**config.mk**
```make
export PLATFORM = ihp-sg13g2
export DESIGN_NAME = box_motion
export DESIGN_NICKNAME = d
export VERILOG_FILES = /design/src/rtl/box_motion.sv
export SDC_FILE = /design/constraint.sdc
export NUM_CORES = 1
export LEC_CHECK = 0
export BUFFER_PORTS_ARGS = -buffer_cell sg13g2_buf_1
export CORE_MARGIN = 20
export CORE_UTILIZATION = 40
export CTS_CLUSTER_DIAMETER = 100
export DETAILED_ROUTE_END_ITERATION = 10
export PLACE_DENSITY_LB_ADDON = 0.1
export SETUP_SLACK_MARGIN = 0.02
export SYNTH_ARGS = -nofsm -noshare
export SYNTH_HDL_FRONTEND = slang
export SYNTH_SLANG_ARGS = --single-unit
```
**constraint.sdc**
```tcl
create_clock -name clk_25mHz -period 1.9 [get_ports clk_25mHz]
set_input_delay 0.38 -clock clk_25mHz [delete_from_list [all_inputs] [get_ports clk_25mHz]]
set_output_delay 0.38 -clock clk_25mHz [all_outputs]
set_load 0.01 [all_outputs]
```
**src/rtl/box_motion.sv**
```systemverilog
// box_motion: per-frame position engine for the player square.
// Samples tilt and buttons at screenEnd and publishes a clamped top-left coordinate.
module box_motion #(
  parameter int SCREEN_W   = 640,
  parameter int SCREEN_H   = 480,
  parameter int BOX_SIZE   = 50,
  parameter int DEAD_ZONE  = 16,
  parameter int STEP_SHIFT = 4,
  parameter int MAX_STEP   = 8
) (
  input  logic              clk_25mHz,
  input  logic              reset,
  input  logic              screenEnd,
  input  logic signed [8:0] accel_x,
  input  logic signed [8:0] accel_y,
  input  logic              BTNU,
  input  logic              BTND,
  input  logic              BTNL,
  input  logic              BTNR,
  output logic [9:0]        tl_x,
  output logic [9:0]        tl_y,
  output logic              pos_valid,
  output logic [3:0]        at_edge
);

  localparam logic [1:0] IDLE    = 2'd0;
  localparam logic [1:0] SAMPLE  = 2'd1;
  localparam logic [1:0] COMPUTE = 2'd2;
  localparam logic [1:0] APPLY   = 2'd3;

  localparam logic signed [11:0] X_MAX = 12'(SCREEN_W - BOX_SIZE);
  localparam logic signed [11:0] Y_MAX = 12'(SCREEN_H - BOX_SIZE);
  localparam logic [9:0] X_CTR = 10'((SCREEN_W - BOX_SIZE) / 2);
  localparam logic [9:0] Y_CTR = 10'((SCREEN_H - BOX_SIZE) / 2);
  localparam logic signed [8:0] DZ = 9'(DEAD_ZONE);
  localparam logic signed [8:0] MS = 9'(MAX_STEP);

  logic [1:0] state_q, state_d;
  // button bundles are ordered {U, D, L, R}
  logic [3:0] sync1_q, sync2_q;
  logic [3:0] btn_q;
  logic signed [8:0] ax_q, ay_q;
  logic signed [4:0] dx_q, dx_d;
  logic signed [4:0] dy_q, dy_d;
  logic rc_q, rc_d;
  logic [9:0] tl_x_q, tl_x_d;
  logic [9:0] tl_y_q, tl_y_d;
  logic [3:0] edge_q, edge_d;
  logic pv_q;

  function automatic logic signed [4:0] tilt_step(
    input logic signed [8:0] a
  );
    logic signed [8:0] s;
    s = a >>> STEP_SHIFT;
    if (a < DZ && a > -DZ)
      tilt_step = '0;
    else if (s > MS)
      tilt_step = 5'(MS);
    else if (s < -MS)
      tilt_step = 5'(-MS);
    else
      tilt_step = 5'(s);
  endfunction

  function automatic logic signed [4:0] btn_term(
    input logic pos,
    input logic neg
  );
    btn_term = '0;
    unique case (1'b1)
      (pos & ~neg): btn_term = 5'sd1;
      (neg & ~pos): btn_term = -5'sd1;
      default:      btn_term = '0;
    endcase
  endfunction

  function automatic logic signed [11:0] add_step(
    input logic [9:0]        p,
    input logic signed [4:0] d
  );
    add_step = $signed({2'b00, p} + {{7{d[4]}}, d});
  endfunction

  function automatic logic [9:0] clamp(
    input logic signed [11:0] v,
    input logic signed [11:0] hi
  );
    if (v < 12'sd0)
      clamp = '0;
    else if (v > hi)
      clamp = hi[9:0];
    else
      clamp = v[9:0];
  endfunction

  always_comb begin
    state_d = state_q;
    dx_d    = dx_q;
    dy_d    = dy_q;
    rc_d    = rc_q;
    tl_x_d  = tl_x_q;
    tl_y_d  = tl_y_q;
    edge_d  = edge_q;
    unique case (state_q)
      IDLE: begin
        if (screenEnd)
          state_d = SAMPLE;
      end
      SAMPLE: state_d = COMPUTE;
      COMPUTE: begin
        state_d = APPLY;
        dx_d = tilt_step(ay_q) + btn_term(btn_q[0], btn_q[1]);
        dy_d = tilt_step(ax_q) + btn_term(btn_q[2], btn_q[3]);
        rc_d = btn_q[3] & btn_q[2];
      end
      APPLY: begin
        state_d = IDLE;
        if (rc_q) begin
          tl_x_d = X_CTR;
          tl_y_d = Y_CTR;
        end else begin
          tl_x_d = clamp(add_step(tl_x_q, dx_q), X_MAX);
          tl_y_d = clamp(add_step(tl_y_q, dy_q), Y_MAX);
        end
        edge_d = {tl_x_d == 10'd0, tl_x_d == X_MAX[9:0],
                  tl_y_d == 10'd0, tl_y_d == Y_MAX[9:0]};
      end
      default: state_d = IDLE;
    endcase
  end

  always_ff @(posedge clk_25mHz or negedge reset) begin
    if (!reset) begin
      state_q <= IDLE;
      sync1_q <= '0;
      sync2_q <= '0;
      btn_q   <= '0;
      ax_q    <= '0;
      ay_q    <= '0;
      dx_q    <= '0;
      dy_q    <= '0;
      rc_q    <= 1'b0;
      tl_x_q  <= X_CTR;
      tl_y_q  <= Y_CTR;
      edge_q  <= '0;
      pv_q    <= 1'b0;
    end else begin
      state_q <= state_d;
      sync1_q <= {BTNU, BTND, BTNL, BTNR};
      sync2_q <= sync1_q;
      if (state_q == SAMPLE) begin
        btn_q <= sync2_q;
        ax_q  <= accel_x;
        ay_q  <= accel_y;
      end
      dx_q   <= dx_d;
      dy_q   <= dy_d;
      rc_q   <= rc_d;
      tl_x_q <= tl_x_d;
      tl_y_q <= tl_y_d;
      edge_q <= edge_d;
      pv_q   <= (state_q == APPLY);
    end
  end

  assign tl_x      = tl_x_q;
  assign tl_y      = tl_y_q;
  assign pos_valid = pv_q;
  assign at_edge   = edge_q;

endmodule

```
**Word-level counts from Yosys, hierarchy flattened**

Cells that the tools add are included.

- Add/subtract/negate cells: 4
- Order comparisons: 12
- Equal/unequal tests: 6
- Muxes and demuxes: 22
- Bitwise logic cells: 9
- Reductions and logical operators: 5

Operators with widths:

| cell | count |
|---|---|
| 2-to-1 mux 10 bit | 8 |
| 2-to-1 mux 5 bit | 10 |
| adder 11 x 5 -> 12 bit | 2 |
| less-than comparator 12 x 1 -> 1 bit, second input constant | 2 |
| zero test 10 bit | 2 |
| one-hot mux 5 bit (2 select lines) | 2 |
| > comparator 9 x 5 -> 1 bit, second input constant | 2 |
| less-than comparator 9 x 6 -> 1 bit, second input constant | 2 |
| > comparator 12 x 10 -> 1 bit, second input constant | 1 |
| > comparator 12 x 11 -> 1 bit, second input constant | 1 |
| adder 5 bit | 2 |
| equality test 10 bit, second input constant | 1 |
| equality test 10 x 9 -> 1 bit, second input constant | 1 |
| > comparator 5 bit, second input constant | 2 |
| less-than comparator 5 x 4 -> 1 bit, second input constant | 2 |
| one-hot mux 2 bit (4 select lines) | 1 |
| bitwise AND 1 bit | 5 |
| equality test 2 bit, second input constant | 2 |
| inverter 1 bit | 4 |
| equality test 2 x 1 -> 1 bit, second input constant | 1 |
| logical AND 1 bit | 2 |
| zero test 2 bit | 1 |
| 2-to-1 mux 2 bit | 1 |
| != test 2 bit, second input constant | 1 |

- Flip-flop bits (word level): 68
- Input bits: 25
- Output and inout port bits: 25
- Logic and storage cells: 71

**Depth between registers and ports, before layout**

Gate-level depths: netlist of the first run.

- Word-level depth: 7
- Depth in mapped cells: 12
- Gate-level depth less buffers: 9

**Worst setup path after synthesis of the first run**

OpenSTA, ideal clock, no wires.

- Path kind: register -> register
- Start point: register dy_q[0]
- End point: register tl_y_q[4], in the netlist tl_y[4]
- Arrival time: 1,586 ps
- Required time: 1,765 ps
- Slack: 179 ps
- Stages on the path, launching flop included: 13
- Path buffers: 3
- Period minus slack after synthesis: 1,721 ps
- Path through: dfrbpq_1 > buf_8 > nor2b_2 > a221oi_1 > buf_4 > o21ai_1 > buf_4 > nand4_1 > mux2_2 > o21ai_1 > nor3_2 > nor4_2 > nor4_2

- Longest elaborated chain between the ends: 6

Ends and longest elaborated chain:

| element | line | source |
|---|---|---|
| start, declared | 44 | `logic signed [4:0] dy_q, dy_d;` |
| start signal, assigned | 158 | `dy_q <= dy_d;` |
| adder 11 x 5 -> 12 bit (*) | 82 | `add_step = $signed({2'b00, p} + {{7{d[4]}}, d});` |
| > comparator 12 x 10 -> 1 bit | 91 | `else if (v > hi)` |
| 2-to-1 mux 10 bit | 91 |  |
| 2-to-1 mux 10 bit (*) | 89 | `if (v < 12'sd0)` |
| 2-to-1 mux 10 bit (*) | 119 | `if (rc_q) begin` |
| 2-to-1 mux 10 bit (*) | 105 | `unique case (state_q)` |
| end signal, assigned | 161 | `tl_y_q <= tl_y_d;` |
| end, declared | 47 | `logic [9:0] tl_y_q, tl_y_d;` |

Mark *: on every way between the ends. The rest lies on a longest branch, timed or not. The select of a mux whose other input is x is not followed.
A chain may end at the register's enable or synchronous reset.

**Final worst setup path of the first run**

- Start point: register tl_y_q[1], in the netlist tl_y[1]
- End point: register edge_q[1], in the netlist at_edge[1]

- Longest elaborated chain between the ends: 7

Ends and longest elaborated chain:

| element | line | source |
|---|---|---|
| adder 11 x 5 -> 12 bit (*) | 82 |  |
| > comparator 12 x 10 -> 1 bit | 91 |  |
| 2-to-1 mux 10 bit | 91 |  |
| 2-to-1 mux 10 bit (*) | 89 |  |
| 2-to-1 mux 10 bit (*) | 119 |  |
| 2-to-1 mux 10 bit (*) | 105 |  |
| zero test 10 bit (*) | 127 | `tl_y_d == 10'd0, tl_y_d == Y_MAX[9:0]};` |
| end signal, assigned | 162 | `edge_q <= edge_d;` |
| end, declared | 48 | `logic [3:0] edge_q, edge_d;` |

Marked as above.

==> impl_metrics.ini, run 1 <==
[worst_setup_path]
reg2reg_to = at_edge[1]
rr_startpoint = tl_y[1]
crit_type = flop to flop
r2r_cells = 11
critical-path-top-delay-family = simple AND/OR/NAND/NOR gates
reg2reg_slack_ps = 90
critical_path_arrival_ps = 1970
crit_slowest_cell = a221oi_1
endpoint_kind = flop
crit_buf_inv = 2
max_stage_delay_ps = 250
worstPathRequired_ps = 2070
start_kind = flop
cp_max_fo = 6
path_cells = nand2b_2 -> a221oi_1 -> buf_1 -> or3_2 -> and4_1 -> o21ai_1 -> a221oi_1 -> nor3_2 -> buf_1 -> nor4_1 -> o21ai_1

[timing]
fin_skew_ps = 5.49
final_hold_viol_count = 0
worst_pin_slew_ps = 335
drv_slew = 0
maxSlewHeadroom = 0.866
period_needed_ps = 1810
finalCritPeriodShare = 0.951
setup_viol = 0
fmax_mhz = 554
grt_setup_unrepaired = yes
fanout_violations = 1

[power]
cellPowerDensity_mw_per_mm2 = 875
p_switching_mw = 2.92
p_comb_frac = 0.420
power_frac_clock = 0.214
seqPwrFrac = 0.366
p_int_mw = 5.49
switching_share = 0.347
leakagePower_nw = 711
irDropWorstVdd_mv = 18.1
power_mw = 8.41

[clock_network]
cts_buffers = 17
cts_tree = built
clk_pin_slew_ps = 30
clock-sinks = 67
cts_htree_levels = 4
cts_buffer_depth = 2
cts_root_buffer = buf_8
clk_latency_ps = 290

[detailed_routing]
vias = 4305
ant_nets = 0
routedWlPerCell_um = 24.2
drc = 0
wirelength_mm = 16.4
dr.pass1.iters = 4
dr.first_iter.drc_count = 333
vias_per_cell = 6.35

[final_layout]
antenna_cells = 0
drive_above_1_share = 0.0678
nFillCells = 1253
seq_area_sq_mm = 0.00328
multiInputGateArea_sq_mm = 0.00448
nets = 692
utilization = 0.474
final_area_sq_mm = 0.00961
syn2layout_area_growth_pct = 13.7

[yosys]
netlist_area_sq_mm = 0.00845
ys.flop_type = dfrbpq_1
syn-num-nets = 609
synth_area_leaders = dfrbpq_1, o21ai_1, mux2_1
synth_top_area_cell = dfrbpq_1
synth_area_per_cell_sq_um = 14.5
yosysTopAreaCellShare = 0.388
seq_area_frac_synth = 0.388
synth_warnings = 1
synth_seq_cells = 67
synth.distinct_cells = 41
synthCells = 584

[place]
gp_congestion = 0.499
io_buffers = 48
hpwl_mm = 12.7
placed_area_sq_mm = 0.00867

[floorplanning]
tapCellCount = 0
start_util = 0.417
fp.dieH_um = 185
coreArea_sq_mm = 0.0203
die_area_sq_mm = 0.0344
die_w_um = 185
rows = 37
pin_count = 50

[status]
violations = fanout limit
status = finished with violations

[worst_hold_path]
hold_end = sync1_q[3]
min_from = BTNU
whs_path_depth = 1
hold_class = primary input to flop

[global_routing]
grt_pass1_wl_mm = 26.1
antenna_found_initial = 0
overflow = 0
grt_start_max_net_pins = 17
grt_pass1_vias = 4175
track_usage = 0.0647

[run]
drv_cap = 0
[per-stage QoR]
| stage | cells | setup TNS [ps] | hold slack [ps] | setup WS [ps] |
|---|---|---|---|---|
| finish | 678 | 0 | 168 | 93.6 |
| global route | 678 | -186 | 140 | -35.6 |
| CTS | 667 | 0 | 136 | 67.1 |
| detailed placement | 635 | 0 | 186 | 33.3 |
| global placement | 635 | 0 | 185 | 74.4 |
| floorplan | 584 | 0 | 184 | 179 |
[power groups by stage]
stage          sequential, mW  clock (mW)  combinational, mW
3_5_place_dp             3.09           0               3.41
3_3_place_gp             3.08           0               3.38
6_report                 3.07        1.80               3.53
5_1_grt                  3.15        1.89               3.95
2_1_floorplan            2.88           0               2.96
4_1_cts                  3.08        1.84               3.45
[routing by layer]
metal   vias up  GRT usage  wire [um]
Metal5        -          0          0
Metal4        0          0        262
Metal3       86      0.106       7540
Metal2     1961      0.159       8600
Metal1     2258          -          -
[cell type report]
class	instances	area share
tie cells	1	0.000755
multi-input cells	434	0.467
repair buffers	113	0.0865
clock buffers	17	0.0780
flip-flops and latches	67	0.342
clock inverters	13	0.00736
inverters	33	0.0191
[state kept, by name (all words and copies together), names as in the netlist]
name and flops:
pos_valid 1, btn_q 4, at_edge 4, tl_y 9, ay_q 9, ax_q 9, tl_x 10, sync2_q 4
dy_q 5, dx_q 5, rc_q 1, sync1_q 4, state_q 2
[timing repair]
item	4_1_cts	5_1_grt
pin swaps	1	12
hold buffers	0	0
setup endpoints to repair	2	16
cloned	0	0
resized for setup	0	6
endpoints found under the hold margin	0	0
setup buffers	2	11
[logic make-up after synthesis]
logic type | count (synthesis) | synth area share
flops | 67 | 0.388
mux | 24 | 0.0517
simple gates | 230 | 0.250
other cells | 1 | 0.000859
compound gates | 153 | 0.181
xor+xnor | 27 | 0.0464
buf+inv | 82 | 0.0822
[cells in the mapped netlist (17+ instances only)]
cell type,instances
nand3_1,17
nand2_1,49
nor2b_1,17
dfrbpq_1,67
a22oi_1,21
o21ai_1,85
a21oi_1,24
nor3_1,18
inv_1,31
nand2b_1,30
xnor2_1,20
buf_1,34
nor2_1,44
mux2_1,23
[layout by cell type, fill, tap and decap left out, types with 8 or more instances in the layout]
cell      synthesis  layout
inv_1            31      44
a22oi_1          21      21
a21oi_1          24      24
a221oi_1         10      10
xnor2_1          20      20
mux2_1           23      23
o21ai_1          85      85
nand2_1          49      49
nand2b_1         30      29
nor3_1           18      18
nor2_1           44      44
nor2b_1          17      15
dfrbpq_1         67      66
a21o_1           13      13
nand3_1          17      17
nor4_1            8       8
buf_1            34     107
buf_16            0      16
[worst max-delay path by stage]
| stage | from | end | slack [ps] | cells after the start |
|---|---|---|---|---|
| floorplan | dy_q[0] | tl_y[4] | 180 | 12 |
| global placement | tl_x[1] | tl_x[3] | 70 | 10 |
| detailed placement | tl_x[1] | tl_x[3] | 30 | 10 |
| CTS | tl_y[0] | tl_y[2] | 70 | 9 |
| global route | tl_y[0] | tl_y[2] | -40 | 11 |
| finish | tl_y[1] | at_edge[1] | 90 | 11 |
[worst register-to-register path, delay by kind of cell, from the launching register on]
family,cells,stage delay [ps]
buf+inv,2,230
simple gates,5,620
flops,1,240
compound gates,4,590
No activity file was read; power rests on OpenSTA's default activity.
==> inputs of run 2 (changes only) <==
Settings changed: CAP_MARGIN set to 10, CORE_UTILIZATION 40 to 45, CTS_CLUSTER_SIZE set to 8.
==> run 2 against run 1 <==
  * The flow still finishes with violations (fanout limit)
  * Worst hold slack worse by 50 ps
  * Power decreased by 9.3%
  * Fmax rose by 1.8%
  * Clock power is 40% lower
  * Setup slack gained 32 ps
  * Sequential share of layout area grew 1.3 points
  * Utilization increased by 3.8 points
  * Global-route usage grew 0.58 points
  * Via count decreased by 1.6%
  * Non-clock buffer count up 2
  * Count of clock-buffer cells in the layout unchanged
  * Final area decreased by 3.7%
  * Largest power group unchanged
==> impl_metrics.ini, run 2 (synthesis results as in run 1) <==
[floorplanning]
fp.dieH_um = 177
die_w_um = 177
rows = 35
pin_count = 50
die_area_sq_mm = 0.0314
coreArea_sq_mm = 0.0181
tapCellCount = 0
start_util = 0.467

[timing]
grt_setup_unrepaired = yes
period_needed_ps = 1770
final_hold_viol_count = 0
finalCritPeriodShare = 0.934
fin_skew_ps = 11.2
worst_pin_slew_ps = 322
fanout_violations = 1
fin_hold_ws_ps = 118
fmax_mhz = 564
maxSlewHeadroom = 0.871
fin_ws_ps = 126
tns_ps = 0
setup_viol = 0
drv_slew = 0

[worst_setup_path]
critical_path_arrival_ps = 1980
crit_type = flop to flop
cp_max_fo = 5
worstPathRequired_ps = 2110
start_kind = flop
endpoint_kind = flop

[clock_network]
cts_tree = built
clk_latency_ps = 340
cts_htree_levels = 4
cts_buffers = 17
cts_buffer_depth = 2
clk_pin_slew_ps = 40
clock-sinks = 67
cts_root_buffer = buf_4

[worst_hold_path]
hold_class = primary input to flop

[global_routing]
antenna_found_initial = 0
grt_start_max_net_pins = 17
overflow = 0
grt_pass1_vias = 4206
grt_pass1_wl_mm = 25.6
track_usage = 0.0704

[place]
hpwl_mm = 12.2
placed_area_sq_mm = 0.00871
place_ws_ps = 79.9
gp_congestion = 0.507
io_buffers = 48

[final_layout]
layout_commonest_cell = buf_1
antenna_cells = 0
largest_reg_flops = 10
drive_above_1_share = 0.0632
multiInputGateArea_sq_mm = 0.00447
layout_common_cells = buf_1, o21ai_1, dfrbpq_1, nand2_1
nets = 694
seq_area_sq_mm = 0.00328
syn2layout_area_growth_pct = 9.51
nFillCells = 1081
final_area_sq_mm = 0.00926

[detailed_routing]
dr.pass1.iters = 4
ant_nets = 0
wirelength_mm = 15.9
routedWlPerCell_um = 23.3
drc = 0
vias_per_cell = 6.23
vias = 4236
dr.first_iter.drc_count = 267

[power]
power_mw = 7.62
cellPowerDensity_mw_per_mm2 = 824
leakagePower_nw = 590
irDropWorstVdd_mv = 9.52

[run]
drv_cap = 0

[status]
status = finished with violations
violations = fanout limit
==> run 2: cell types whose count changed in the layout (fill, tap and decap cells not counted), sizes merged <==
cell | previous run | this run
buf | 130 | 132
==> run 2: final timing paths <==
kind | from | end | slack, ps | cells after the start
worst max-delay path | dy_q[1] | tl_y[6] | 130 | 11
worst min-delay path | BTNR | sync1_q[0] | 120 | 1
worst max register to register | dy_q[1] | tl_y[6] | 130 | 11
worst min register to register | sync1_q[1] | sync2_q[1] | 190 | 0
max in group asynchronous | reset | sync1_q[1] | 1120 | 3
min in group asynchronous | reset | ax_q[8] | 340 | 1
==> run 2: cell type report <==
| class | instances | share of cell area |
|---|---|---|
| tie | 1 | 0.000784 |
| multi-input combinational | 434 | 0.483 |
| sequential | 67 | 0.355 |
| timing repair buffer | 115 | 0.0913 |
| clock inverter | 13 | 0.00764 |
| clock buffer | 17 | 0.0423 |
| inverter | 33 | 0.0198 |
==> run 2: routing by layer <==
| layer | share of wire | GRT usage | wire length [um] | vias up |
|---|---|---|---|---|
| Metal4 | 0.025 | 0 | 394 | 0 |
| Metal3 | 0.45 | 0.109 | 7080 | 84 |
| Metal1 | - | - | - | 2253 |
| Metal2 | 0.53 | 0.181 | 8390 | 1899 |
| Metal5 | 0 | 0 | 0 | - |
==> run 2: per-stage QoR <==
stage | std cells | utilization
final | 680 | 0.511
after global routing | 680 | 0.511
after CTS | 670 | 0.507
after detailed placement | 640 | 0.481
after global placement | 640 | 0.481
after floorplan | 584 | -
==> run 2: power breakdown <==
group / switching (mW) / internal (mW) / total, mW
Sequential: 0.393 / 2.69 / 3.08
Clock: 0.429 / 0.655 / 1.08
Combinational: 1.96 / 1.50 / 3.46
Total: 2.78 / 4.85 / 7.62
==> run 2: worst max-delay path, stage by stage (launching register included) <==
cell      delay [ps]
dfrbpq_2         200
nand2b_2         130
a221oi_1         210
o21ai_1          190
buf_1            110
a221oi_1         150
a21oi_1           60
a221oi_1         190
nor3_2           100
buf_2            110
o21ai_1          100
a22oi_1           90
==> run 2: repair_timing <==
item	in CTS	in global routing
gates resized for setup	0	4
setup buffers	0	10
hold buffers	0	0
endpoints found under the setup margin	0	15
==> inputs of run 3 (changes only) <==
Settings changed: ABC_AREA set to 0, CORE_MARGIN 20 to 35, RECOVER_POWER set to 50.
==> run 3 against run 2 <==
  * The run still ends with fanout limit unresolved
  * Clock skew is 7.2 ps lower
  * Die area is 37% higher
  * Fmax is 0.67% lower
  * Global-route usage is 1.9 points lower
  * Critical path depth is 1 lower
  * Sequential share of layout area is 0.12 points higher
  * First-iteration DRC count is 1.9% lower
  * Critical endpoint is now tl_y[3]
  * Largest power group unchanged
==> impl_metrics.ini, run 3 (synthesis results as in run 1) <==
[status]
status = finished with violations
violations = fanout limit

[global_routing]
grt_use_metal3 = 0.0878
grt_pass1_wl_mm = 25.7
grt.busiest_layer = Metal2
track_usage = 0.0510
use_metal2 = 0.119
grt_pass1_vias = 4128
antenna_found_initial = 0
gr-usage-metal4 = 0
grt_start_max_net_pins = 17
overflow = 0

[final_layout]
layout_common_cells = buf_1, o21ai_1, dfrbpq_1, nand2_1
utilization = 0.510
fin_cells = 674
drive_above_1_share = 0.0682
antenna_cells = 0
final_area_sq_mm = 0.00923
layout_commonest_cell = buf_1
nets = 688
nFillCells = 1065
syn2layout_area_growth_pct = 9.19
largest_reg_flops = 10

[power]
p_switching_mw = 2.79
leakagePower_nw = 595
power_mw = 7.65
seqPwrFrac = 0.405
switching_share = 0.365
p_comb_frac = 0.455
irDropWorstVdd_mv = 14.1
power_frac_clock = 0.141
p_int_mw = 4.86
cellPowerDensity_mw_per_mm2 = 829

[worst_hold_path]
hold_class = primary input to flop
min_from = BTNR

[worst_setup_path]
crit_start = dy_q[0]
rr_startpoint = dy_q[0]
start_kind = flop
cp_max_fo = 7
worstPathRequired_ps = 2090
endpoint_kind = flop
critical_path_arrival_ps = 1980
crit_type = flop to flop

[floorplanning]
rows = 35
start_util = 0.467
coreArea_sq_mm = 0.0181
die_area_sq_mm = 0.0429
pin_count = 50
tapCellCount = 0
die_w_um = 207
fp.dieH_um = 207

[detailed_routing]
ant_nets = 0
wl_metal3_mm = 7.88
vias_per_cell = 6.36
vias = 4289
dr.pass1.iters = 4
drc = 0
dr.first_iter.drc_count = 262
wl_metal4_um = 453
metal2_length_mm = 8.31
routedWlPerCell_um = 24.7
wirelength_mm = 16.6

[clock_network]
cts_buffers = 17
cts_root_buffer = buf_4
clock-sinks = 67
cts_htree_levels = 4
clk_pin_slew_ps = 30
cts_tree = built
cts_buffer_depth = 2
clk_latency_ps = 330

[place]
dp.cells = 634
hpwl_mm = 13.1
io_buffers = 48
placed_area_sq_mm = 0.00867
gp_congestion = 0.513

[timing]
fin_skew_ps = 3.97
fin_hold_ws_ps = 131
final_hold_viol_count = 0
fanout_violations = 1
fmax_mhz = 560
grt_setup_unrepaired = no
period_needed_ps = 1790
drv_slew = 0
maxSlewHeadroom = 0.863
finalCritPeriodShare = 0.940
worst_pin_slew_ps = 343
setup_viol = 0

[run]
drv_cap = 0
-- run 3: power by group through the flow --
| stage | sequential (mW) | clock [mW] | combinational, mW |
|---|---|---|---|
| 6_report | 3.10 | 1.08 | 3.48 |
| 5_1_grt | 3.16 | 1.16 | 3.88 |
| 4_1_cts | 3.10 | 1.11 | 3.42 |
| 3_5_place_dp | 3.12 | 0 | 3.38 |
| 3_3_place_gp | 3.11 | 0 | 3.34 |
| 2_1_floorplan | 2.88 | 0 | 2.96 |
-- run 3: worst paths after layout --
check | end | slack [ps] | cells after the start
setup / recovery | tl_y[3] | 110 | 10
hold / removal | sync1_q[0] | 130 | 1
setup reg to reg | tl_y[3] | 110 | 10
hold reg to reg | sync2_q[2] | 190 | 0
max in group asynchronous | at_edge[0] | 1000 | 3
min in group asynchronous | ax_q[3] | 320 | 1
-- run 3: metal layers --
metal | part of all wire | vias up
Metal3 | 0.47 | 98
Metal1 | - | 2245
Metal4 | 0.027 | 0
Metal2 | 0.50 | 1946
Metal5 | 0 | -
-- run 3: stage by stage --
stage	setup WS (ps)	TNS [ps]
2_1_floorplan	179	0
3_3_place_gp	104	0
3_5_place_dp	-4.35	-4.35
4_1_cts	68.5	0
5_1_grt	11.4	0
6_report	114	0
-- run 3: critical path, cell delays in order, from the launching register on --
cell,delay (ps)
dfrbpq_1,180
nor2b_2,150
a221oi_1,130
buf_1,100
or3_2,190
a21o_1,120
nand4_1,60
nand4_1,180
nor3_2,290
nor2_2,120
o21ai_1,120
-- run 3: layout make-up --
| cell class | instances | area, sq um | area share |
|---|---|---|---|
| Sequential cell | 67 | 3290 | 0.356 |
| Multi-Input combinational cell | 434 | 4480 | 0.486 |
| Inverter | 33 | 183 | 0.0199 |
| Clock inverter | 13 | 70.8 | 0.00767 |
| Tie cell | 1 | 7.26 | 0.000786 |
| Clock buffer | 17 | 392 | 0.0425 |
| Timing Repair Buffer | 109 | 809 | 0.0877 |
-- run 3: timing repair --
action / in CTS / in global routing
setup endpoints to repair: 6 / 17
resized for setup: 0 / 5
setup buffers: 2 / 8
pin swaps: 1 / 10
hold buffers: 0 / 0
